===== src/rtl/out_requant_pack.sv =====
// out_requant_pack
//   Takes the signed ACC_W-bit result stream of the post-accumulator op stage.
//   Each element is requantised with a rounding arithmetic right shift and
//   narrowed to ELEM_W bits. Elements are then packed LANES = BUS_W/ELEM_W to
//   a word, with a per-lane strobe, and handed to the write-back buffer.
//
//   Optional build macro OUT_REQUANT_SAT_EN: when it is defined, the narrowed
//   element is clamped to the signed ELEM_W range. When it is undefined, the
//   element keeps only its low ELEM_W bits.
//
// Ports
//   clk, rst_n            clock, asynchronous active-low reset
//   cfg_shift [SHIFT_W]   right-shift amount, held stable while busy
//   in_valid/in_ready     input element handshake
//   in_data   [ACC_W]     signed input element
//   in_last               last element of tile, flushes the partial word
//   out_valid/out_ready   packed word handshake
//   out_data  [BUS_W]     packed word, lane i = [i*ELEM_W +: ELEM_W]
//   out_strb  [LANES]     per-lane valid mask
//   out_last              word carries the tile's last element
//   busy                  partial word pending or output word held
module out_requant_pack #(
   parameter int ACC_W   = 32,
   parameter int ELEM_W  = 8,
   parameter int BUS_W   = 64,
   parameter int SHIFT_W = 5
) (
   input  logic                      clk,
   input  logic                      rst_n,
   input  logic [SHIFT_W-1:0]        cfg_shift,
   input  logic                      in_valid,
   output logic                      in_ready,
   input  logic signed [ACC_W-1:0]   in_data,
   input  logic                      in_last,
   output logic                      out_valid,
   input  logic                      out_ready,
   output logic [BUS_W-1:0]          out_data,
   output logic [BUS_W/ELEM_W-1:0]   out_strb,
   output logic                      out_last,
   output logic                      busy
);

   localparam int LANES = BUS_W / ELEM_W;
   localparam int LC_W  = (LANES > 1) ? $clog2(LANES) : 1;

   logic [LC_W-1:0]         lane_cnt;
   logic [BUS_W-1:0]        asm_data;
   logic [BUS_W-1:0]        word_nxt;
   logic [LANES-1:0]        strb_nxt;
   logic [31:0]             sh;
   logic signed [ACC_W:0]   x_ext;
   logic signed [ACC_W:0]   rnd;
   logic signed [ACC_W:0]   sum;
   logic signed [ACC_W:0]   y;
   logic [ELEM_W-1:0]       elem;
   logic                    accept;
   logic                    complete;

   // The rounding add is done one bit wider than the input, so that adding
   // 2^(s-1) to the most positive input cannot wrap to a negative value.
   always_comb begin
      sh    = 32'(cfg_shift);
      x_ext = {in_data[ACC_W-1], in_data};
      rnd   = '0;
      sum   = x_ext;
      y     = x_ext;
      if (sh == 32'd0) begin
         y = x_ext;
      end else if (sh >= 32'(ACC_W)) begin
         y = in_data[ACC_W-1] ? '1 : '0;
      end else begin
         rnd = (ACC_W+1)'(1) << (sh - 32'd1);
         sum = x_ext + rnd;
         y   = sum >>> sh;
      end
   end

`ifdef OUT_REQUANT_SAT_EN
   localparam logic signed [ACC_W:0] SAT_MAX = (ACC_W+1)'((2 ** (ELEM_W-1)) - 1);
   localparam logic signed [ACC_W:0] SAT_MIN = ~SAT_MAX;

   always_comb begin
      if (y > SAT_MAX)
         elem = SAT_MAX[ELEM_W-1:0];
      else if (y < SAT_MIN)
         elem = SAT_MIN[ELEM_W-1:0];
      else
         elem = y[ELEM_W-1:0];
   end
`else
   // Plain truncation. The discarded high bits feed a sink net only.
   logic unused_y_hi;
   assign elem        = y[ELEM_W-1:0];
   assign unused_y_hi = ^y[ACC_W:ELEM_W];
`endif

   // The assembly register is cleared whenever a word completes, so the
   // lanes above the current element are already zero.
   always_comb begin
      word_nxt = asm_data;
      word_nxt[lane_cnt*ELEM_W +: ELEM_W] = elem;
      for (int i = 0; i < LANES; i++)
         strb_nxt[i] = (LC_W'(i) <= lane_cnt);
   end

   assign in_ready = !out_valid || out_ready;
   assign accept   = in_valid && in_ready;
   assign complete = (lane_cnt == LC_W'(LANES-1)) || in_last;
   assign busy     = (lane_cnt != '0) || out_valid;

   always_ff @(posedge clk or negedge rst_n) begin
      if (!rst_n) begin
         lane_cnt  <= '0;
         asm_data  <= '0;
         out_valid <= 1'b0;
         out_data  <= '0;
         out_strb  <= '0;
         out_last  <= 1'b0;
      end else if (accept && complete) begin
         // The output register is free here: either it is empty, or it is
         // being handed off in this same cycle.
         out_valid <= 1'b1;
         out_data  <= word_nxt;
         out_strb  <= strb_nxt;
         out_last  <= in_last;
         asm_data  <= '0;
         lane_cnt  <= '0;
      end else begin
         if (accept) begin
            asm_data <= word_nxt;
            lane_cnt <= lane_cnt + LC_W'(1);
         end
         if (out_valid && out_ready)
            out_valid <= 1'b0;
      end
   end

endmodule


===== config.mk =====
export PLATFORM = asap7
export DESIGN_NAME = out_requant_pack
export DESIGN_NICKNAME = d
export VERILOG_FILES = /design/src/rtl/out_requant_pack.sv
export SDC_FILE = /design/constraint.sdc
export NUM_CORES = 1
export LEC_CHECK = 0
export ABC_AREA = 0
export BUFFER_PORTS_ARGS = -buffer_cell BUFx2_ASAP7_75t_R
export CORE_MARGIN = 0.5
export CORE_UTILIZATION = 56
export CORNER = BC
export CTS_CLUSTER_DIAMETER = 50
export DETAILED_ROUTE_END_ITERATION = 8
export PLACE_DENSITY_LB_ADDON = 0.2
export SLEW_MARGIN = 10
export SYNTH_ARGS = -nofsm -noshare
export SYNTH_HDL_FRONTEND = slang
export SYNTH_SLANG_ARGS = --single-unit
export TNS_END_PERCENT = 1

===== constraint.sdc =====
# times in ps, capacitances in fF
create_clock -name clk -period 500 [get_ports clk]
set_clock_uncertainty 20 [all_clocks]
set_input_delay 75 -clock clk [delete_from_list [all_inputs] [get_ports clk]]
set_output_delay 75 -clock clk [all_outputs]
set_load 1 [all_outputs]

# After elaboration in Yosys (flattened, before gate mapping)
# Cells that the tools add are included.
op_classes:
  add_sub_neg: 4
  mul: 0
  n_div: 0
  magnitude_cmp: 7
  eq_ne: 1
  n_shift: 4
  mux: 8
  n_bitwise: 0
  reduce_logical: 11
op_table:
  columns: ["cell", "n"]
  rows:
  - ["$mux W64", 2]
  - ["$bwmux W64", 1]
  - ["$shift A8 B34 Y64 const A", 1]
  - ["$shiftx A8 B34 Y64", 1]
  - ["$neg A6 Y34", 1]
  - ["$add A32 B33 Y33", 1]
  - ["$shl A1 B32 Y33 const A", 1]
  - ["$sshr A33 B5 Y8", 1]
  - ["$le A3 B3 Y1 const A", 4]
  - ["$mux W8", 1]
  - ["$le A2 B3 Y1 const A", 2]
  - ["$mux W3", 2]
  - ["$sub A5 B1 Y6 const B", 1]
  - ["$logic_not A5 Y1", 1]
  - ["$reduce_bool A2 Y1", 2]
  - ["$add A3 B1 Y3 const B", 1]
  - ["$eq A3 B3 Y1 const B", 1]
  - ["$le A1 B3 Y1 const A", 1]
  - ["$logic_and A1 B1 Y1", 3]
  - ["$logic_or A1 B1 Y1", 3]
  - ["$reduce_bool A3 Y1", 1]
  - ["$mux W1", 2]
  - ["$logic_not A1 Y1", 1]
totals:
  register_bits: 141
  latch_bits: 0
  ramBits: 0
  mem_bits_ro: 0
  in_bits: 42
  out_inout_bits: 76
  elab_cells: 41
  n_memories: 0

# Longest topological paths before layout
# Gate-level depths: netlist of run 1.
depth:
  ltp_word: 9
  mapped_depth: 22
  ltp_nobuf: 17

# Worst setup path after synthesis of run 1
# Ideal clock, no wire load.
synth_path:
  path_type: "input to register"
  startpoint: "input cfg_shift[2]"
  endpoint: "register out_data[0]"
  setup_ps: 14.7
  arrival_time_ps: 482.1
  required_ps: 465.3
  setup_slack_ps: -16.8
  path_stages: 21
  n_path_buf: 4
  path_cell_list: "BUFx6f -> INVx2 -> BUFx3 -> AND4x1 -> INVx1 -> FAx1 -> INVx1 -> OR4x1 -> AO31x2 -> OA31x2 -> OR3x1 -> AO32x1 -> AO221x1 -> OR2x2 -> AO33x2 -> OR4x1 -> OA211x2 -> BUFx6f -> BUFx12f -> AOI21x1 -> AO21x2"
synth_via:
  elab_chain_cells: 7
  elab_cells_between_ends: 8
synth_rtl:
  columns: ["item", "line", "rtl"]
  rows:
  - ["from (decl)", "30", "input logic [SHIFT_W-1:0] cfg_shift,"]
  - ["$sub A5 B1 Y6", "72", "rnd = (ACC_W+1)'(1) << (sh - 32'd1);"]
  - ["$shl A1 B32 Y33", "72", null]
  - ["$add A32 B33 Y33", "73", "sum = x_ext + rnd;"]
  - ["$sshr A33 B5 Y8", "74", "y = sum >>> sh;"]
  - ["$mux W8 (*)", "67", "if (sh == 32'd0) begin"]
  - ["$shiftx A8 B34 Y64 (*)", "101", "word_nxt[lane_cnt*ELEM_W +: ELEM_W] = elem;"]
  - ["$bwmux W64 (*)", "101", null]
  - ["to (signal assigned)", "123", "out_data <= word_nxt;"]
  - ["to (decl)", "37", "output logic [BUS_W-1:0] out_data,"]
# Every way passes the cells marked *; elsewhere a longest branch is shown, timed or not.
# A chain may end at the register's enable or synchronous reset.

# Final worst setup path of run 1
layout_path:
  startpoint: "input cfg_shift[4]"
  endpoint: "register out_data[61]"
# The elaborated chain is that of the path after synthesis.

==> results_dict.tcl, run 1 <==
set metrics [dict create \
    yosys.area.top_type_share_pct 27.4 \
    r2r_slack_ps 152 \
    finalNetCount 1874 \
    rows 68 \
    wl_per_cell_um 2.56 \
    rsz0062_at_grt "false" \
    cts_buffer_depth 2 \
    vdd_ir_drop_max_uv 2810 \
    fmax_mhz 2210 \
    syn_area_sq_um 195 \
    dieWidth_um 19.6 \
    seqPwrFrac_pct 29.8 \
    drv_cap 0 \
    syn_inst 1501 \
    worst_slew_pin_slew_ps 207 \
    start_util_pct 57.1 \
    worst-path-buf-inv 4 \
    hpwlAfterDp_um 3950 \
    ys_top_cells_by_area "DFFASRHQNx1, AO21x1, XNOR2x2" \
    end_kind "flip-flop" \
    crit_path_max_fanout 16 \
    yosys-top-cells-count "INVx1, DFFASRHQNx1, AO21x1" \
    cp.arrival_ps 482 \
    setup_viol 0 \
    cp_common_cell "BUFx3" \
    vias 16500 \
    power_density_mw_per_mm2 6190 \
    period_needed_ps 452 \
    cp-start-kind "primary input" \
    grt_pass1_vias 14600 \
    power_frac_comb_pct 39.4 \
    htreeDepth 4 \
    first_pass_iters 5 \
    syn_to_final_growth_pct 15.5 \
    core_sq_um 341 \
    ant_nets 0 \
    switching_share_pct 36.9 \
    ys_seq_elements 141 \
    finalHoldViolCount 0 \
    cts.sinks 141 \
    synth.avg_cell_area_sq_um 0.130 \
    timing.final.crit_share_pct 90.3 \
    fin_ws_ps 48.3 \
    final_area_sq_um 225 \
    die_y_um 19.6 \
    async_flop_share_pct 100 \
    slew_headroom_pct 35.4 \
    drive_gt1_share_pct 37.0 \
    preCtsSetupSlack_ps -6.21 \
    status "finished, final reports clean" \
    worstSetupPathType "primary input to flip-flop" \
    power_switching_mw 0.513 \
    tns_ps 0 \
    whs_ps 9.68 \
    cp.depth 17 \
    cts.repair.resized 0 \
    cp.required_ps 530 \
    synth_warnings 1 \
    dieArea_sq_um 386 \
    grt_start_max_net_pins 91 \
    cp_slowest_cell "OA211x2" \
    path_clk_slew_ps 13 \
    ios 118 \
    gp_congestion 0.652 \
    drtIter0Drc 480 \
    drcViolationCount 0 \
    antenna_cells 0 \
    placed_cell_area_sq_um 220 \
    grt_overflow 0 \
    path_cells "BUFx2 -> BUFx3 -> BUFx3 -> NAND2x1 -> NOR2x1 -> XOR2x2 -> OA211x2 -> OA211x2 -> AO211x2 -> NOR2x1 -> OA21x2 -> AND4x1 -> AO221x1 -> AO22x1 -> BUFx3 -> AND3x1 -> AOI211x1" \
    synthDistinctLibCells 53 \
    crit_family "compound AO/OA/AOI/OAI gates" \
    slowest_delay_ps 34 \
    grt_pass1_wl_um 7700 \
    cts-root-buf "BUFx4" \
    p_clk_share_pct 30.7 \
    cts_tree "built" \
    via_per_inst 8.35 \
    finalWirelength_um 5070 \
    ys_seq_area_share_pct 27.4 \
    r2r_cells 6 \
    power_leakage_nw 133 \
    ys.flop_type "DFFASRHQNx1" \
    cts_buffers 17 \
    slew_viol_final 0 \
    gr-usage-all-layers_pct 15.7 \
    synth.most_common_cell "INVx1" \
    port_buffers 117 \
    synth_largest_area_cell "DFFASRHQNx1" \
    internal-power_mw 0.878 \
    insertion_delay_ps 62 \
    hp-class "primary input to async pin" \
]
-- metrics by stage --
step / power [mW] / std cells / util (%)
4_1_cts: 1.39 / 1976 / 65.9
3_5_place_dp: 0.965 / 1946 / 64.4
3_3_place_gp: 0.959 / 1946 / 64.4
2_1_floorplan: 0.827 / 1641 / -
5_1_grt: 1.43 / 1978 / 66.0
6_report: 1.39 / 1978 / 66.0
-- flip-flops by register name, summed over array words and instances, names as in the netlist --
register,cells
asm_data,64
lane_cnt,3
out_strb,8
out_last,1
out_valid,1
out_data,64
-- worst register-to-register path, stage delays in order (launching register included) --
cell	delay, ps
DFFASRHQNx1	74
OR3x1	55
AO21x2	79
BUFx6f	49
AO21x1	31
AOI21x1	10
AO21x2	15
-- final timing paths --
| kind | startpoint | endpoint |
|---|---|---|
| max in group asynchronous | rst_n | out_data[2]$_DFFE_PN0P_ |
| max reg2reg | lane_cnt[2]$_DFFE_PN0P_ | out_data[1]$_DFFE_PN0P_ |
| min reg2reg | out_strb[0]$_DFFE_PN0P_ | out_strb[0]$_DFFE_PN0P_ |
| max | cfg_shift[4] | out_data[61]$_DFFE_PN0P_ |
| min | rst_n | out_data[41]$_DFFE_PN0P_ |
| min in group clk | out_ready | out_valid$_DFFE_PN0P_ |
-- kinds of logic after synthesis --
family / after synthesis / share of synthesized area (%)
AOI/OAI and AO/OA: 519 / 33.9
and+or+nand+nor: 497 / 24.0
buffers and inverters: 278 / 9.29
DFF: 141 / 27.4
xor gates and xnor gates: 64 / 5.28
adders and majority gates: 1 / 0.105
other: 1 / 0.0225
-- cell usage in the layout (no fill, tap or decap), types with 16 or more instances in the layout --
cell,netlist,layout
INVx1,149,149
OA211x2,36,36
OR3x1,63,63
BUFx10,0,16
XNOR2x2,52,52
NOR2x1,35,35
BUFx2,82,117
AO31x2,22,22
NAND2x1,75,75
AOI22x1,16,16
AOI221x1,19,19
OR4x1,25,25
AND4x1,43,43
OAI22x1,30,30
AND2x2,89,89
BUFx6f,14,32
DFFASRHQNx1,141,141
OR2x2,29,29
AO21x1,127,126
AOI21x1,40,40
BUFx3,22,146
AND3x1,94,94
OA21x2,60,60
AO32x1,41,41
TIEHIx1,1,141
AO221x1,20,20
OAI21x1,47,47
-- layer usage --
| metal | routed length, um | vias to the layer above | part of all wire, % | global-route usage [%] |
|---|---|---|---|---|
| M2 | 1640 | 9039 | 32 | 35.1 |
| M6 | 0 | 0 | 0 | 0 |
| M1 | - | 5958 | - | - |
| M4 | 604 | 125 | 12 | 2.63 |
| M3 | 2720 | 1386 | 54 | 35.2 |
| M5 | 106 | 0 | 2.1 | 2.66 |
| M7 | 0 | - | 0 | 0 |
-- power by group through the flow --
stage / Sequential, mW / Combinational [mW] / Clock (mW)
after detailed placement: 0.422 / 0.543 / 0
after global routing: 0.418 / 0.569 / 0.441
after CTS: 0.416 / 0.544 / 0.428
final: 0.415 / 0.549 / 0.428
after global placement: 0.421 / 0.539 / 0
after floorplan: 0.411 / 0.416 / 0
-- what timing repair did --
item,4_1_cts,5_1_grt
endpoints found under the hold margin,0,4
setup buffers,0,0
setup endpoints to repair,0,0
hold buffers,0,1
-- final cells by class --
cell class              instances  area, sq um
repair buffers                296         26.3
multi-input cells            1081          123
fillers                      1853          116
flip-flops and latches        141         53.5
clock buffers                  22         4.42
well taps                     136         3.97
clock inverters                 8        0.671
inverters                     153         6.75
tie cells                     141         6.17
Note: power is estimated with default switching activity, not from simulation.
==> run 2, diff against run 1 <==
MAX_ROUTING_LAYER = M5   (was not set)
==> results_dict.tcl, run 2 (synthesis results as in run 1) <==
set metrics [dict create \
    largestRegisters "asm_data x64, out_data x64, out_strb x8" \
    layout_commonest_cell "INVx1" \
    core_sq_um 341 \
    cp-start-kind "primary input" \
    cp.required_ps 529 \
    cp_slowest_cell "OA211x2" \
    cts_buffer_depth 2 \
    power_switching_mw 0.515 \
    cts_buffers 17 \
    internal-power_mw 0.898 \
    syn_to_final_growth_pct 15.8 \
    grt_overflow 0 \
    final_area_sq_um 225 \
    end_kind "flip-flop" \
    power_density_mw_per_mm2 6270 \
    crit_path_max_fanout 16 \
    wl_m4_um 591 \
    grt_pass1_vias 14500 \
    wl_per_cell_um 2.56 \
    timing.final.crit_share_pct 90.7 \
    cp.arrival_ps 483 \
    status "finished, final reports clean" \
    cts.sinks 141 \
    slew_viol_final 0 \
    ios 118 \
    drtIter0Drc 448 \
    path_clk_slew_ps 12 \
    fmax_mhz 2200 \
    switching_share_pct 36.4 \
    power_mw 1.41 \
    dieArea_sq_um 386 \
    crit_start "cfg_shift[4]" \
    final_cell_mix "INVx1, BUFx3, DFFASRHQNx1, TIEHIx1, AO21x1" \
    fillCellCount 1856 \
    vdd_ir_drop_max_uv 3210 \
    rows 68 \
    worstSetupPathType "primary input to flip-flop" \
    grt_start_max_net_pins 91 \
    fin_util_pct 66.1 \
    cts_tree "built" \
    rsz0062_at_grt "false" \
    drt-m2-wl_um 1670 \
    crit_family "compound AO/OA/AOI/OAI gates" \
    antenna_cells 0 \
    start_util_pct 57.1 \
    drv_cap 0 \
    htreeDepth 4 \
    via_per_inst 8.25 \
    hp-class "primary input to async pin" \
    drive_gt1_share_pct 37.0 \
    ant_nets 0 \
    worst-path-buf-inv 4 \
    power_leakage_nw 134 \
    wl_m3_um 2710 \
    seqPwrFrac_pct 29.4 \
    setup_viol 0 \
    period_needed_ps 454 \
    cts-root-buf "BUFx4" \
    placed_cell_area_sq_um 220 \
    finalNetCount 1875 \
    r2r_start "lane_cnt[2]$_DFFE_PN0P_" \
    dieWidth_um 19.6 \
    postCtsSetupBuffers 0 \
    slew_headroom_pct 33.8 \
    p_clk_share_pct 31.7 \
    finalWirelength_um 5070 \
    die_y_um 19.6 \
    gp_congestion 0.740 \
    vias 16300 \
    first_pass_iters 6 \
    insertion_delay_ps 63 \
    power_frac_comb_pct 38.9 \
    cts.repair.resized 0 \
    cp_common_cell "BUFx3" \
    path_cells "BUFx2 -> BUFx3 -> BUFx3 -> NAND2x1 -> NOR2x1 -> XOR2x2 -> OA211x2 -> OA211x2 -> AO211x2 -> NOR2x1 -> OA21x2 -> AND4x1 -> AO221x1 -> AO22x1 -> BUFx3 -> AND3x1 -> AOI211x1" \
    drcViolationCount 0 \
    port_buffers 117 \
    worst_slew_pin_slew_ps 212 \
    gr-usage-all-layers_pct 20.5 \
    hpwlAfterDp_um 3920 \
    slowest_delay_ps 34 \
    cts_hold_buf 0 \
    finalHoldViolCount 0 \
    grt_pass1_wl_um 7790 \
]
-- run 2: worst paths after layout --
check | endpoint | slack, ps | cells after the start
worst max register to register | out_data[1]$_DFFE_PN0P_ | 146 | 6
max in group asynchronous | out_data[15]$_DFFE_PN0P_ | 361 | 3
worst max-delay path | out_data[61]$_DFFE_PN0P_ | 46 | 17
min in group clk | out_valid$_DFFE_PN0P_ | 14 | 3
worst min-delay path | out_data[41]$_DFFE_PN0P_ | 10 | 2
worst min register to register | out_strb[0]$_DFFE_PN0P_ | 18 | 1
-- run 2: through the flow --
stage,TNS (ps),hold WS [ps],setup slack (ps),cells
2_1_floorplan,-288,16.0,-10.6,1641
3_3_place_gp,-12.8,17.4,-2.81,1947
3_5_place_dp,-68.0,17.3,-7.46,1947
4_1_cts,0,12.9,53.2,1978
5_1_grt,0,10.4,39.3,1980
6_report,0,9.67,46.3,1980
-- run 2: metal layers --
metal | global-route usage [%] | part of all wire [%] | vias up
M5 | 2.45 | 2.1 | 0
M4 | 2.73 | 12 | 132
M1 | - | - | 5961
M3 | 35.2 | 53 | 1297
M6 | - | 0 | 0
M7 | - | 0 | -
M2 | 35.8 | 33 | 8954
-- run 2: power groups by stage --
stage          registers, mW  clock network, mW  logic (mW)
6_report               0.415              0.448       0.550
5_1_grt                0.418              0.462       0.570
4_1_cts                0.415              0.448       0.545
3_5_place_dp           0.421                  0       0.543
3_3_place_gp           0.421                  0       0.539
2_1_floorplan          0.411                  0       0.416
-- run 2: final cells by class --
| cell class | instances | area [sq um] | share of cell area, % |
|---|---|---|---|
| clock buffer | 24 | 4.78 | 2.12 |
| inverter | 153 | 6.75 | 2.99 |
| timing repair buffer | 297 | 26.5 | 11.7 |
| tap | 136 | 3.97 | 1.76 |
| multi-input combinational | 1081 | 123 | 54.7 |
| tie | 141 | 6.17 | 2.74 |
| clock inverter | 7 | 0.583 | 0.259 |
| sequential | 141 | 53.5 | 23.7 |
==> run 3, diff against run 2 <==
CORE_ASPECT_RATIO = 1.4   (was not set)
==> results_dict.tcl, run 3 (synthesis results as in run 1) <==
set metrics [dict create \
    end_kind "flip-flop" \
    grt_pass1_wl_um 7900 \
    cts_hold_buf 0 \
    drv_cap 0 \
    cp.arrival_ps 480 \
    cts-root-buf "BUFx8" \
    ant_nets 0 \
    grt_start_max_net_pins 94 \
    vias 16200 \
    finalNetCount 1878 \
    htreeDepth 4 \
    seqCellArea_sq_um 53.5 \
    via_per_inst 8.08 \
    wl_per_cell_um 2.57 \
    gr-usage-all-layers_pct 20.9 \
    cts.sinks 141 \
    drcViolationCount 0 \
    insertion_delay_ps 60 \
    power_leakage_nw 136 \
    placed_cell_area_sq_um 221 \
    die_y_um 23.1 \
    fillCellCount 1835 \
    cts_buffers 17 \
    antenna_cells 0 \
    final_area_sq_um 229 \
    layout_commonest_cell "BUFx3" \
    cts_buffer_depth 2 \
    worst_slew_pin_slew_ps 222 \
    start_util_pct 56.7 \
    cp-start-kind "primary input" \
    dieArea_sq_um 387 \
    setup_viol 0 \
    syn_to_final_growth_pct 17.5 \
    path_clk_slew_ps 9 \
    period_needed_ps 461 \
    dieWidth_um 16.8 \
    first_pass_iters 4 \
    status "finished, final reports clean" \
    finalHoldViolCount 0 \
    r2r_slack_ps 158 \
    rows 81 \
    finalWirelength_um 5170 \
    final_cell_mix "BUFx3, INVx1, DFFASRHQNx1, TIEHIx1, AO21x1" \
    cp.required_ps 519 \
    vdd_ir_drop_max_uv 5790 \
    hp-class "primary input to async pin" \
    slew_viol_final 0 \
    r2r-end "asm_data[33]$_DFFE_PN0P_" \
    fmax_mhz 2170 \
    drtIter0Drc 328 \
    grt_pass1_vias 14800 \
    core_sq_um 344 \
    power_density_mw_per_mm2 6940 \
    postCtsSetupBuffers 0 \
    r2r_cells 4 \
    drive_gt1_share_pct 37.2 \
    hpwlAfterDp_um 4040 \
    r2r_start "lane_cnt[0]$_DFFE_PN0P_" \
    ios 118 \
    multi_input_area_sq_um 123 \
    cts.repair.resized 0 \
    crit_path_max_fanout 46 \
    grt_overflow 0 \
    gp_congestion 0.670 \
    worstSetupPathType "primary input to flip-flop" \
    tns_ps 0 \
    slew_headroom_pct 30.8 \
    rsz0062_at_grt "false" \
    largestRegisters "asm_data x64, out_data x64, out_strb x8" \
    timing.final.crit_share_pct 92.2 \
    cts_tree "built" \
    port_buffers 117 \
]
## run 3: critical path, cell delays in order
cell and delay (ps):
BUFx2 17, BUFx24 23, BUFx3 41, AND3x1 25
OA31x2 22, OR3x1 21, OA211x2 31, AO21x1 25
OR3x1 23, AO21x1 19, OA211x2 28, OR4x1 26
OA211x2 30, BUFx3 22, AOI21x1 10, AO21x1 13
## run 3: routing by layer
layer	vias up	global-route usage (%)	wire (um)	share of wire, %
M1	5969	-	-	-
M2	8908	32.8	1560	30
M3	1198	37.9	2930	57
M4	167	2.39	498	9.6
M5	0	3.93	177	3.4
M6	0	-	0	0
M7	-	-	0	0
## run 3: power breakdown
group | switching [mW] | leakage, nW | internal, mW
registers | 0.0420 | 15.0 | 0.375
clock network | 0.186 | 7.59 | 0.433
logic | 0.303 | 113 | 0.251
## run 3: final cells by class
type,instances,share of cell area (%)
multi-input cells,1081,53.9
flip-flops and latches,141,23.4
repair buffers,300,11.7
clock buffers,31,3.36
inverters,153,2.95
tie cells,141,2.69
well taps,162,2.06
clock inverters,1,0.0382
## run 3: worst max path at each step
stage,from,endpoint,slack [ps],cells after the start
final,cfg_shift[0],out_data[32]$_DFFE_PN0P_,39,16
after global placement,cfg_shift[4],out_data[32]$_DFFE_PN0P_,-3,18
after global routing,cfg_shift[4],out_data[63]$_DFFE_PN0P_,33,20
after floorplan,cfg_shift[3],out_data[0]$_DFFE_PN0P_,-11,21
after detailed placement,cfg_shift[4],out_data[23]$_DFFE_PN0P_,-7,20
after CTS,cfg_shift[4],out_data[31]$_DFFE_PN0P_,49,20
## run 3: through the flow
| stage | hold WS [ps] | setup slack (ps) | std cells | utilization [%] | total power, mW |
|---|---|---|---|---|---|
| 2_1_floorplan | 16.0 | -10.6 | 1641 | - | 0.827 |
| 3_3_place_gp | 17.5 | -2.88 | 1977 | 64.2 | 0.964 |
| 3_5_place_dp | 17.5 | -7.23 | 1977 | 64.2 | 0.969 |
| 4_1_cts | 15.3 | 49.5 | 2009 | 66.5 | 1.59 |
| 5_1_grt | 6.16 | 32.6 | 2010 | 66.6 | 1.63 |
| 6_report | 5.80 | 39.1 | 2010 | 66.6 | 1.59 |
